[config.mk]
export PLATFORM = ihp-sg13g2
export DESIGN_NAME = cam_alloc_ctrl_flat
export DESIGN_NICKNAME = d
export VERILOG_FILES = /design/src/rtl/cam_alloc_ctrl_if.sv /design/src/rtl/cam_alloc_ctrl.sv /design/src/flat_wrapper.sv
export SDC_FILE = /design/constraint.sdc
export NUM_CORES = 1
export LEC_CHECK = 0
export BUFFER_PORTS_ARGS = -buffer_cell sg13g2_buf_2
export CAP_MARGIN = 20
export CORE_UTILIZATION = 30
export CTS_CLUSTER_DIAMETER = 200
export DETAILED_ROUTE_END_ITERATION = 8
export PLACE_DENSITY = 0.52
export REMOVE_ABC_BUFFERS = 1
export SYNTH_ARGS = -nofsm -noshare
export SYNTH_HDL_FRONTEND = slang
export SYNTH_SLANG_ARGS = --single-unit
[constraint.sdc]
create_clock -name clk -period 1.1 [get_ports clk]
set_clock_uncertainty 0.1 [all_clocks]
set_input_delay 0.055 -clock clk [delete_from_list [all_inputs] [get_ports clk]]
set_output_delay 0.055 -clock clk [all_outputs]
set_load 0.05 [all_outputs]
[src/rtl/cam_alloc_ctrl_if.sv]
// Request/response and CAM-side bundle of the CAM allocation controller.
// The slave modport is the controller; master is the surrounding environment.
interface cam_alloc_ctrl_if #(
  parameter int DATA_WIDTH = 64,
  parameter int ADDR_WIDTH = 5
);
  logic                  req_valid;
  logic                  req_ready;
  logic                  req_op;
  logic [DATA_WIDTH-1:0] req_key;
  logic                  rsp_valid;
  logic                  rsp_ready;
  logic [ADDR_WIDTH-1:0] rsp_addr;
  logic [1:0]            rsp_status;
  logic [ADDR_WIDTH:0]   occupancy;
  logic                  full;
  logic [ADDR_WIDTH-1:0] cam_write_addr;
  logic [DATA_WIDTH-1:0] cam_write_data;
  logic                  cam_write_delete;
  logic                  cam_write_enable;
  logic                  cam_write_busy;
  logic [DATA_WIDTH-1:0] cam_compare_data;
  logic                  cam_match;
  logic [ADDR_WIDTH-1:0] cam_match_addr;

  modport slave (
    input  req_valid, req_op, req_key, rsp_ready,
    input  cam_write_busy, cam_match, cam_match_addr,
    output req_ready, rsp_valid, rsp_addr, rsp_status, occupancy, full,
    output cam_write_addr, cam_write_data, cam_write_delete, cam_write_enable,
    output cam_compare_data
  );

  modport master (
    output req_valid, req_op, req_key, rsp_ready,
    output cam_write_busy, cam_match, cam_match_addr,
    input  req_ready, rsp_valid, rsp_addr, rsp_status, occupancy, full,
    input  cam_write_addr, cam_write_data, cam_write_delete, cam_write_enable,
    input  cam_compare_data
  );
endinterface

[src/rtl/cam_alloc_ctrl.sv]
// Insert/delete front end for the shift-register CAM: looks the key up, picks a
// free row, drives the CAM write handshake and returns one response per request.
module cam_alloc_ctrl #(
  parameter int DATA_WIDTH = 64,
  parameter int ADDR_WIDTH = 5
) (
  input logic            clk,
  input logic            rst,
  cam_alloc_ctrl_if.slave bus
);
  localparam int DEPTH = 1 << ADDR_WIDTH;

  localparam logic [1:0] ST_OK   = 2'd0;
  localparam logic [1:0] ST_DUP  = 2'd1;
  localparam logic [1:0] ST_FULL = 2'd2;
  localparam logic [1:0] ST_MISS = 2'd3;

  typedef enum logic [2:0] {INIT, IDLE, LOOKUP, EVAL, ISSUE, WAIT, RESP} state_t;

  state_t                state;
  logic [DEPTH-1:0]      valid_map;
  logic [ADDR_WIDTH:0]   occ;
  logic [ADDR_WIDTH:0]   occ_next;
  logic                  full_r;
  logic                  op_r;
  logic [DATA_WIDTH-1:0] key_r;
  logic                  rsp_valid_r;
  logic [ADDR_WIDTH-1:0] rsp_addr_r;
  logic [1:0]            rsp_status_r;
  logic                  we_r;
  logic                  wdel_r;
  logic [ADDR_WIDTH-1:0] waddr_r;
  logic [DATA_WIDTH-1:0] wdata_r;
  logic [ADDR_WIDTH-1:0] free_idx;

  // Lowest-index empty row; scanning downward lets the last hit win.
  always_comb begin
    free_idx = '0;
    for (int i = DEPTH - 1; i >= 0; i--) begin
      if (!valid_map[i]) free_idx = ADDR_WIDTH'(i);
    end
  end

  assign occ_next = op_r ? (occ - 1'b1) : (occ + 1'b1);

  // The write address register doubles as the target row through ISSUE and WAIT.
  always_ff @(posedge clk) begin
    if (rst) begin
      state        <= INIT;
      valid_map    <= '0;
      occ          <= '0;
      full_r       <= 1'b0;
      op_r         <= 1'b0;
      key_r        <= '0;
      rsp_valid_r  <= 1'b0;
      rsp_addr_r   <= '0;
      rsp_status_r <= ST_OK;
      we_r         <= 1'b0;
      wdel_r       <= 1'b0;
      waddr_r      <= '0;
      wdata_r      <= '0;
    end else begin
      we_r <= 1'b0;
      case (state)
        INIT: begin
          if (!bus.cam_write_busy) state <= IDLE;
        end
        IDLE: begin
          if (bus.req_valid && !bus.cam_write_busy) begin
            op_r  <= bus.req_op;
            key_r <= bus.req_key;
            state <= LOOKUP;
          end
        end
        LOOKUP: state <= EVAL;
        EVAL: begin
          if (!op_r) begin
            if (bus.cam_match) begin
              rsp_status_r <= ST_DUP;
              rsp_addr_r   <= bus.cam_match_addr;
              rsp_valid_r  <= 1'b1;
              state        <= RESP;
            end else if (full_r) begin
              rsp_status_r <= ST_FULL;
              rsp_addr_r   <= '0;
              rsp_valid_r  <= 1'b1;
              state        <= RESP;
            end else begin
              we_r    <= 1'b1;
              wdel_r  <= 1'b0;
              waddr_r <= free_idx;
              wdata_r <= key_r;
              state   <= ISSUE;
            end
          end else begin
            if (bus.cam_match) begin
              we_r    <= 1'b1;
              wdel_r  <= 1'b1;
              waddr_r <= bus.cam_match_addr;
              wdata_r <= key_r;
              state   <= ISSUE;
            end else begin
              rsp_status_r <= ST_MISS;
              rsp_addr_r   <= '0;
              rsp_valid_r  <= 1'b1;
              state        <= RESP;
            end
          end
        end
        ISSUE: begin
          valid_map[waddr_r] <= !op_r;
          occ                <= occ_next;
          full_r             <= (occ_next == (ADDR_WIDTH + 1)'(DEPTH));
          rsp_status_r       <= ST_OK;
          rsp_addr_r         <= waddr_r;
          state              <= WAIT;
        end
        WAIT: begin
          if (!bus.cam_write_busy) begin
            rsp_valid_r <= 1'b1;
            state       <= RESP;
          end
        end
        RESP: begin
          if (bus.rsp_ready) begin
            rsp_valid_r <= 1'b0;
            state       <= IDLE;
          end
        end
        default: state <= INIT;
      endcase
    end
  end

  assign bus.req_ready        = (state == IDLE) && !bus.cam_write_busy;
  assign bus.rsp_valid        = rsp_valid_r;
  assign bus.rsp_addr         = rsp_addr_r;
  assign bus.rsp_status       = rsp_status_r;
  assign bus.occupancy        = occ;
  assign bus.full             = full_r;
  assign bus.cam_write_addr   = waddr_r;
  assign bus.cam_write_data   = wdata_r;
  assign bus.cam_write_delete = wdel_r;
  assign bus.cam_write_enable = we_r;
  assign bus.cam_compare_data = key_r;
endmodule

[src/flat_wrapper.sv]
// flat-port wrapper written by rule: the top's interface ports become plain ports
module cam_alloc_ctrl_flat 
#(
  parameter int DATA_WIDTH = 64,
  parameter int ADDR_WIDTH = 5
)
  (clk, rst, bus_req_valid, bus_req_op, bus_req_key, bus_rsp_ready, bus_cam_write_busy, bus_cam_match, bus_cam_match_addr, bus_req_ready, bus_rsp_valid, bus_rsp_addr, bus_rsp_status, bus_occupancy, bus_full, bus_cam_write_addr, bus_cam_write_data, bus_cam_write_delete, bus_cam_write_enable, bus_cam_compare_data);
  cam_alloc_ctrl_if #(.DATA_WIDTH(DATA_WIDTH), .ADDR_WIDTH(ADDR_WIDTH)) bus_i ();
  input logic clk;
  input logic rst;
  input wire logic [$bits(bus_i.req_valid)-1:0] bus_req_valid;
  input wire logic [$bits(bus_i.req_op)-1:0] bus_req_op;
  input wire logic [$bits(bus_i.req_key)-1:0] bus_req_key;
  input wire logic [$bits(bus_i.rsp_ready)-1:0] bus_rsp_ready;
  input wire logic [$bits(bus_i.cam_write_busy)-1:0] bus_cam_write_busy;
  input wire logic [$bits(bus_i.cam_match)-1:0] bus_cam_match;
  input wire logic [$bits(bus_i.cam_match_addr)-1:0] bus_cam_match_addr;
  output wire logic [$bits(bus_i.req_ready)-1:0] bus_req_ready;
  output wire logic [$bits(bus_i.rsp_valid)-1:0] bus_rsp_valid;
  output wire logic [$bits(bus_i.rsp_addr)-1:0] bus_rsp_addr;
  output wire logic [$bits(bus_i.rsp_status)-1:0] bus_rsp_status;
  output wire logic [$bits(bus_i.occupancy)-1:0] bus_occupancy;
  output wire logic [$bits(bus_i.full)-1:0] bus_full;
  output wire logic [$bits(bus_i.cam_write_addr)-1:0] bus_cam_write_addr;
  output wire logic [$bits(bus_i.cam_write_data)-1:0] bus_cam_write_data;
  output wire logic [$bits(bus_i.cam_write_delete)-1:0] bus_cam_write_delete;
  output wire logic [$bits(bus_i.cam_write_enable)-1:0] bus_cam_write_enable;
  output wire logic [$bits(bus_i.cam_compare_data)-1:0] bus_cam_compare_data;
  assign bus_i.req_valid = bus_req_valid;
  assign bus_i.req_op = bus_req_op;
  assign bus_i.req_key = bus_req_key;
  assign bus_i.rsp_ready = bus_rsp_ready;
  assign bus_i.cam_write_busy = bus_cam_write_busy;
  assign bus_i.cam_match = bus_cam_match;
  assign bus_i.cam_match_addr = bus_cam_match_addr;
  assign bus_req_ready = bus_i.req_ready;
  assign bus_rsp_valid = bus_i.rsp_valid;
  assign bus_rsp_addr = bus_i.rsp_addr;
  assign bus_rsp_status = bus_i.rsp_status;
  assign bus_occupancy = bus_i.occupancy;
  assign bus_full = bus_i.full;
  assign bus_cam_write_addr = bus_i.cam_write_addr;
  assign bus_cam_write_data = bus_i.cam_write_data;
  assign bus_cam_write_delete = bus_i.cam_write_delete;
  assign bus_cam_write_enable = bus_i.cam_write_enable;
  assign bus_cam_compare_data = bus_i.cam_compare_data;
  cam_alloc_ctrl #(.DATA_WIDTH(DATA_WIDTH), .ADDR_WIDTH(ADDR_WIDTH)) u_core (.clk(clk), .rst(rst), .bus(bus_i));
endmodule
; ---- Yosys cells after proc, flatten, opt, wreduce, memory -nomap -nowiden
; Index checks and enable logic that the tools add are counted.
[classes]
n_addsub = 2
order_cmp = 2
n_eq_ne = 16
muxes = 78
bitwise = 1
reduce_logical = 14
[op_table]
columns = op, n
row1 = 2-to-1 mux 64 bit, 4
row2 = 2-to-1 mux 5 bit, 40
row3 = bitwise mux 32 bit, 1
row4 = case mux 3 bit (7 select lines), 1
row5 = 2-to-1 mux 3 bit, 6
row6 = 2-to-1 mux 1 bit, 15
row7 = 2-to-1 mux 2 bit, 6
row8 = inequality test 2 bit (second input constant), 5
row9 = case mux 5 bit (2 select lines), 1
row10 = == test 3 bit (second input constant), 3
row11 = AND reduction 4 bit, 2
row12 = adder 6 x 1 -> 6 bit (second input constant), 1
row13 = == test 3 x 2 -> 1 bit (second input constant), 2
row14 = == test 6 bit (second input constant), 1
row15 = less-than comparator 5 x 6 -> 1 bit (second input constant), 1
row16 = 2-to-1 mux 6 bit, 1
row17 = subtractor 6 x 1 -> 6 bit (second input constant), 1
row18 = demux 1 bit (select 5 bit), 1
row19 = >= comparator 5 x 1 -> 1 bit (second input constant), 1
row20 = AND reduction 5 bit, 1
row21 = inequality test 2 x 1 -> 1 bit (second input constant), 2
row22 = inequality test 4 x 2 -> 1 bit (second input constant), 1
row23 = case mux 2 bit (2 select lines), 1
row24 = == test 3 x 1 -> 1 bit (second input constant), 1
row25 = other kinds (11), 14
[totals]
regBits = 186
in_bits = 76
output_inout_bits = 151
wordCells = 126

; ---- Logic depth before layout (Yosys ltp)
[logic_depth]
depth_word = 35
mapped_depth = 9
mapped_depth_nobuf = 5

; ---- Worst setup path before layout
; OpenSTA, ideal clock, no wires.
[synth_timing]
path_kind = reg2reg
startpoint = register u_core.state[1]
endpoint = register u_core.key_r[60] (netlist: u_core.bus.cam_compare_data[60])
setup_time_ns = 0.127
t_arrival_ns = 1.134
required_time_ns = 0.873
slack_ns = -0.260
path_stages_with_launch = 9
path_buffers = 4
synth_period_minus_slack_ns = 1.360
cell_sequence = dfrbpq_1 buf_16 nor3_2 and2_1 buf_1 buf_8 buf_4 nand2_1 a21oi_1
[synth_between]
elab_chain_len = 2
[synth_rtl]
columns = element, line_no
row1 = start: declaration, cam_alloc_ctrl.sv:20  ; state_t state;
row2 = start signal: assignment, cam_alloc_ctrl.sv:49  ; state <= INIT;
row3 = start signal: assignment, cam_alloc_ctrl.sv:66  ; if (!bus.cam_write_busy) state <= IDLE;
row4 = start signal: assignment, cam_alloc_ctrl.sv:72  ; state <= LOOKUP;
row5 = == test 3 x 1 -> 1 bit, cam_alloc_ctrl.sv:64  ; case (state)
row6 = AND reduction 2 bit (no source line), n/a
row7 = end signal: assignment, cam_alloc_ctrl.sv:71  ; key_r <= bus.req_key;
row8 = end: declaration, cam_alloc_ctrl.sv:26  ; logic [DATA_WIDTH-1:0] key_r;
; No other way between the ends.
; A chain may end at the register's enable or synchronous reset.

; ---- Worst setup path after layout
[layout_timing]
startpoint = register u_core.op_r
endpoint = register u_core.waddr_r[4] (netlist: u_core.bus.cam_write_addr[4])
[layout_between]
elab_chain_len = 2
word_cells_on_any_way = 4
cone_classes = eq/ne (2) / mux (1) / reduce/logical (1)
[layout_rtl]
columns = element, line_no
row1 = start: declaration, cam_alloc_ctrl.sv:25  ; logic op_r;
row2 = start signal: assignment, cam_alloc_ctrl.sv:70  ; op_r <= bus.req_op;
row3 = inequality test 2 x 1 -> 1 bit (no source line) or inequality test 2 bit (tied branches), n/a
row4 = AND reduction 4 bit (no source line), n/a
row5 = end signal: assignment, cam_alloc_ctrl.sv:91  ; waddr_r <= free_idx;
row6 = end signal: assignment, cam_alloc_ctrl.sv:99  ; waddr_r <= bus.cam_match_addr;
row7 = end: declaration, cam_alloc_ctrl.sv:32  ; logic [ADDR_WIDTH-1:0] waddr_r;
; Parallel ways exist; a longest one is shown, timed or not.

==> reports/metrics.json <==
{
  "detailedRoute.firstIterationViolations": 284,
  "dp.final_hpwl_um": 32800,
  "syn-instance-count": 990,
  "synth.yosys.seq_area_share_pct": 55.4,
  "core_area_um2": 53900,
  "detail-route-antenna-nets": 0,
  "finalSetupViolations": 168,
  "synth-seq-cells": 186,
  "antenna_found_initial": 0,
  "worstSetupPathType": "register to register",
  "result_of_the_run": "complete, but fails checks",
  "synth_area_per_cell_um2": 16.6,
  "crit_fanout": 7,
  "area.growth.synth_to_final_pct": 65.7,
  "die_h_um": 269,
  "internal-power_w": 0.0142,
  "clkLatencyLatePin_ns": 0.38,
  "numCtsBuffers": 49,
  "place.gp.congestion": 0.594,
  "share_of_final_layout_standard_cells_stronger_than_drive_strength_1_pct": 46.9,
  "final_critical_path_setup_slack_ns": -0.129,
  "drv_fanout": 1,
  "grt_max_degree": 17,
  "io-pin-count": 227,
  "grt_first_pass_wirelength_um": 65500,
  "syn-cell-area_um2": 16400,
  "std_cell_rows": 61,
  "power.leakage_nw": 1900,
  "timing.fmax_ghz": 0.813,
  "irDropWorstVdd_mv": 10.1,
  "yosys_warnings": 1,
  "tritoncts": "done",
  "effective_utilization_at_floorplan_pct": 30.5,
  "regToRegStartpoint": "u_core.op_r$_SDFFE_PP0P_",
  "fin_worst_hold_slack_ns": 0.112,
  "route.vias.total": 8446,
  "end_kind": "register",
  "critPathRequiredTime_ns": 1.25,
  "timing.hold.worst.start": "bus_cam_match",
  "overflow": 0,
  "layout.cells.non_filler": 1663,
  "worst_setup_hold_path_clk_slew_ns": 0.03,
  "worstSetupStartpointType": "register",
  "p_per_area_nw_per_um2": 626,
  "first_global_vias": 9330,
  "layout_min_cycle_time_ns": 1.23,
  "antenna_cells_inserted": 0,
  "part_of_the_power_in_the_clock_network_pct": 38.4,
  "slew-limit-headroom_pct": 89.4,
  "cts.sinks": 186,
  "drt-vias-per-instance": 5.08,
  "floorplan.tapcells": 0,
  "fp.dieArea_um2": 72400,
  "dpl.cell_count": 1510,
  "max-clock-path-buffers": 3,
  "reg2reg_setup_slack_ns": -0.13,
  "wl_um": 43500,
  "p_comb_share_pct": 6.8,
  "root_buffer": "sg13g2_buf_8",
  "seqPwrFrac_pct": 54.7,
  "final_nets": 1735,
  "switching_share_pct": 16.9,
  "worstHoldPathType": "input pin to register",
  "rsz_0062_raised_after_global_routing": "yes",
  "tightest_slew_ns": 0.267,
  "drc": 0,
  "worstReg2RegEnd": "u_core.bus.cam_write_addr[4]$_SDFFE_PP0P_",
  "ctsHtreeMaxLevel": 5,
  "drt_pre_antenna_iters": 4,
  "min_period_over_period_pct": 112,
  "global_router_s_overall_resource_usage_pct": 7.80,
  "worstPathArrival_ns": 1.38,
  "timing.hold.worst_path_depth": 7,
  "avgRoutedWirePerCell_um": 26.2,
  "finalPower_w": 0.0171,
  "finalHoldViolCount": 0,
  "failing_checks": "max-fanout violations, negative setup slack",
  "x_dimension_of_the_die_um": 269,
  "hold_end": "u_core.bus.cam_write_addr[0]$_SDFFE_PP0P_",
  "net-switching-power_w": 0.00288,
  "synth.distinct_cells": 40,
  "finalMaxSlewViolations": 0,
  "worst-r2r-cell-count": 7,
  "max-cap-violations": 0,
  "port_buffers": 226
}
per-layer routing:
metal	vias to the layer above	GRT usage, %	routed length [µm]
Metal2	3773	17.7	22600
Metal5	-	0	0
Metal3	48	13.7	20600
Metal4	0	0.0652	309
Metal1	4625	-	-
worst max-delay path, cell delays in order, from the launching register on:
cell	delay (ns)
sg13g2_dfrbpq_2	0.21
sg13g2_or3_1	0.19
sg13g2_a21oi_2	0.10
sg13g2_buf_2	0.11
sg13g2_buf_8	0.08
sg13g2_and4_1	0.17
sg13g2_nand3_1	0.10
sg13g2_o21ai_1	0.05
timing repair:
action	in CTS	in global routing
endpoints found under the hold margin	83	0
pin swaps	128	74
endpoints found under the setup margin	176	185
hold buffers	75	0
resized for setup	321	181
setup buffers	21	13
cell families after synthesis:
kind of cell / count (synthesis) / synth area share [%]
other: 1 / 0.0441
xor gates and xnor gates: 5 / 0.441
and+or+nand+nor: 457 / 23.8
buffers and inverters: 107 / 6.71
AOI/OAI and AO/OA: 226 / 12.7
DFF: 186 / 55.4
muxes: 8 / 0.883
metrics by stage:
| step | setup slack [ns] | cell area (µm²) | utilization, % | setup TNS (ns) |
|---|---|---|---|---|
| 2_1_floorplan | -1.16 | 16800 | - | -153.64 |
| 3_3_place_gp | -0.169 | 21100 | 39.1 | -15.37 |
| 3_5_place_dp | -0.232 | 21100 | 39.1 | -18.66 |
| 4_1_cts | -0.145 | 26300 | 48.7 | -13.04 |
| 5_1_grt | -0.197 | 27200 | 50.5 | -22.88 |
| 6_report | -0.129 | 27200 | 50.5 | -8.38 |
synthesized netlist by cell type:
cell type / count / area share, %
sg13g2_and3_1: 14 / 1.1
sg13g2_and2_1: 9 / 0.50
sg13g2_buf_4: 15 / 1.3
sg13g2_nor2_2: 5 / 0.33
sg13g2_inv_1: 22 / 0.73
sg13g2_a221oi_1: 3 / 0.26
sg13g2_nor2b_1: 8 / 0.44
sg13g2_nand2_1: 284 / 13
sg13g2_dfrbpq_1: 186 / 55
sg13g2_and4_1: 1 / 0.088
sg13g2_o21ai_1: 42 / 2.3
sg13g2_a21o_1: 2 / 0.15
sg13g2_nor4_1: 2 / 0.13
sg13g2_or2_1: 3 / 0.17
sg13g2_inv_2: 4 / 0.18
sg13g2_nor2_1: 25 / 1.1
sg13g2_a21oi_1: 173 / 9.5
sg13g2_nand2b_1: 9 / 0.50
sg13g2_nand4_1: 11 / 0.73
sg13g2_xnor2_1: 3 / 0.26
sg13g2_a21oi_2: 2 / 0.18
sg13g2_a22oi_1: 4 / 0.26
sg13g2_or4_1: 4 / 0.35
sg13g2_nor4_2: 3 / 0.40
sg13g2_buf_1: 28 / 1.2
sg13g2_nand3b_1: 4 / 0.31
sg13g2_nor3_1: 13 / 0.72
sg13g2_and3_2: 2 / 0.15
sg13g2_or3_1: 19 / 1.5
sg13g2_nor3_2: 8 / 0.79
sg13g2_buf_16: 2 / 0.55
sg13g2_buf_8: 8 / 1.1
sg13g2_xor2_1: 2 / 0.18
sg13g2_nand2_2: 7 / 0.46
sg13g2_nand2b_2: 2 / 0.18
sg13g2_buf_2: 28 / 1.5
sg13g2_nor2b_2: 1 / 0.077
sg13g2_mux2_1: 8 / 0.88
sg13g2_tiehi: 1 / 0.044
sg13g2_nand3_1: 23 / 1.3
cell usage in the layout, fill, tap and decap left out, types with 4 or more instances in the layout:
cell type             netlist  routed
sg13g2_a21oi_1            173      38
sg13g2_a21oi_2              2     137
sg13g2_a22oi_1              4       4
sg13g2_and2_1               9       7
sg13g2_and3_1              14      14
sg13g2_buf_1               28      91
sg13g2_buf_16               2      61
sg13g2_buf_2               28     249
sg13g2_buf_4               15      10
sg13g2_buf_8                8      77
sg13g2_dfrbpq_1           186     180
sg13g2_dfrbpq_2             0       6
sg13g2_dlygate4sd3_1        0      75
sg13g2_inv_1               22      28
sg13g2_inv_2                4       4
sg13g2_mux2_1               8       8
sg13g2_nand2_1            284      89
sg13g2_nand2_2              7     202
sg13g2_nand2b_1             9       8
sg13g2_nand3_1             23      23
sg13g2_nand3b_1             4       4
sg13g2_nand4_1             11      11
sg13g2_nor2_1              25      19
sg13g2_nor2_2               5      11
sg13g2_nor2b_1              8       6
sg13g2_nor3_1              13      11
sg13g2_nor3_2               8      10
sg13g2_o21ai_1             42      42
sg13g2_or3_1               19      19
sg13g2_or4_1                4       4
sg13g2_tiehi                1     186
state kept, by name, summed over array words and instances, names as in the netlist:
| signal | flops |
|---|---|
| u_core.bus.cam_compare_data | 64 |
| u_core.bus.cam_write_addr | 5 |
| u_core.bus.cam_write_data | 64 |
| u_core.bus.cam_write_delete | 1 |
| u_core.bus.cam_write_enable | 1 |
| u_core.bus.full | 1 |
| u_core.bus.occupancy | 6 |
| u_core.bus.rsp_addr | 5 |
| u_core.bus.rsp_status | 2 |
| u_core.bus.rsp_valid | 1 |
| u_core.op_r | 1 |
| u_core.state | 3 |
| u_core.valid_map | 32 |
area by class of cell:
class	count	area, µm²
clock buffers	49	1500
clock inverters	6	32.7
fillers	3053	26700
inverters	26	149
multi-input cells	696	7710
flip-flops and latches	186	9120
tie cells	186	1350
repair buffers	514	7370
worst max-delay path by stage:
stage / startpoint / end / slack (ns)
2_1_floorplan: u_core.op_r$_SDFFE_PP0P_ / u_core.bus.cam_write_addr[1]$_SDFFE_PP0P_ / -1.16
3_3_place_gp: u_core.state[2]$_SDFFE_PP0P_ / u_core.bus.cam_compare_data[5]$_SDFFE_PP0P_ / -0.17
3_5_place_dp: u_core.op_r$_SDFFE_PP0P_ / u_core.bus.cam_write_data[62]$_SDFFE_PP0P_ / -0.23
4_1_cts: u_core.state[0]$_SDFFE_PP0P_ / bus_req_ready / -0.14
5_1_grt: u_core.state[0]$_SDFFE_PP0P_ / bus_req_ready / -0.20
6_report: u_core.op_r$_SDFFE_PP0P_ / u_core.bus.cam_write_addr[4]$_SDFFE_PP0P_ / -0.13
power by group through the flow:
stage | sequential, W | combinational, W | clock [W]
floorplan | 0.00952 | 0.000199 | 0
global placement | 0.00940 | 0.000780 | 0
detailed placement | 0.00940 | 0.000778 | 0
CTS | 0.00933 | 0.00110 | 0.00667
global route | 0.00933 | 0.00126 | 0.00700
finish | 0.00933 | 0.00117 | 0.00655
Power figures use the tool's default switching activity.
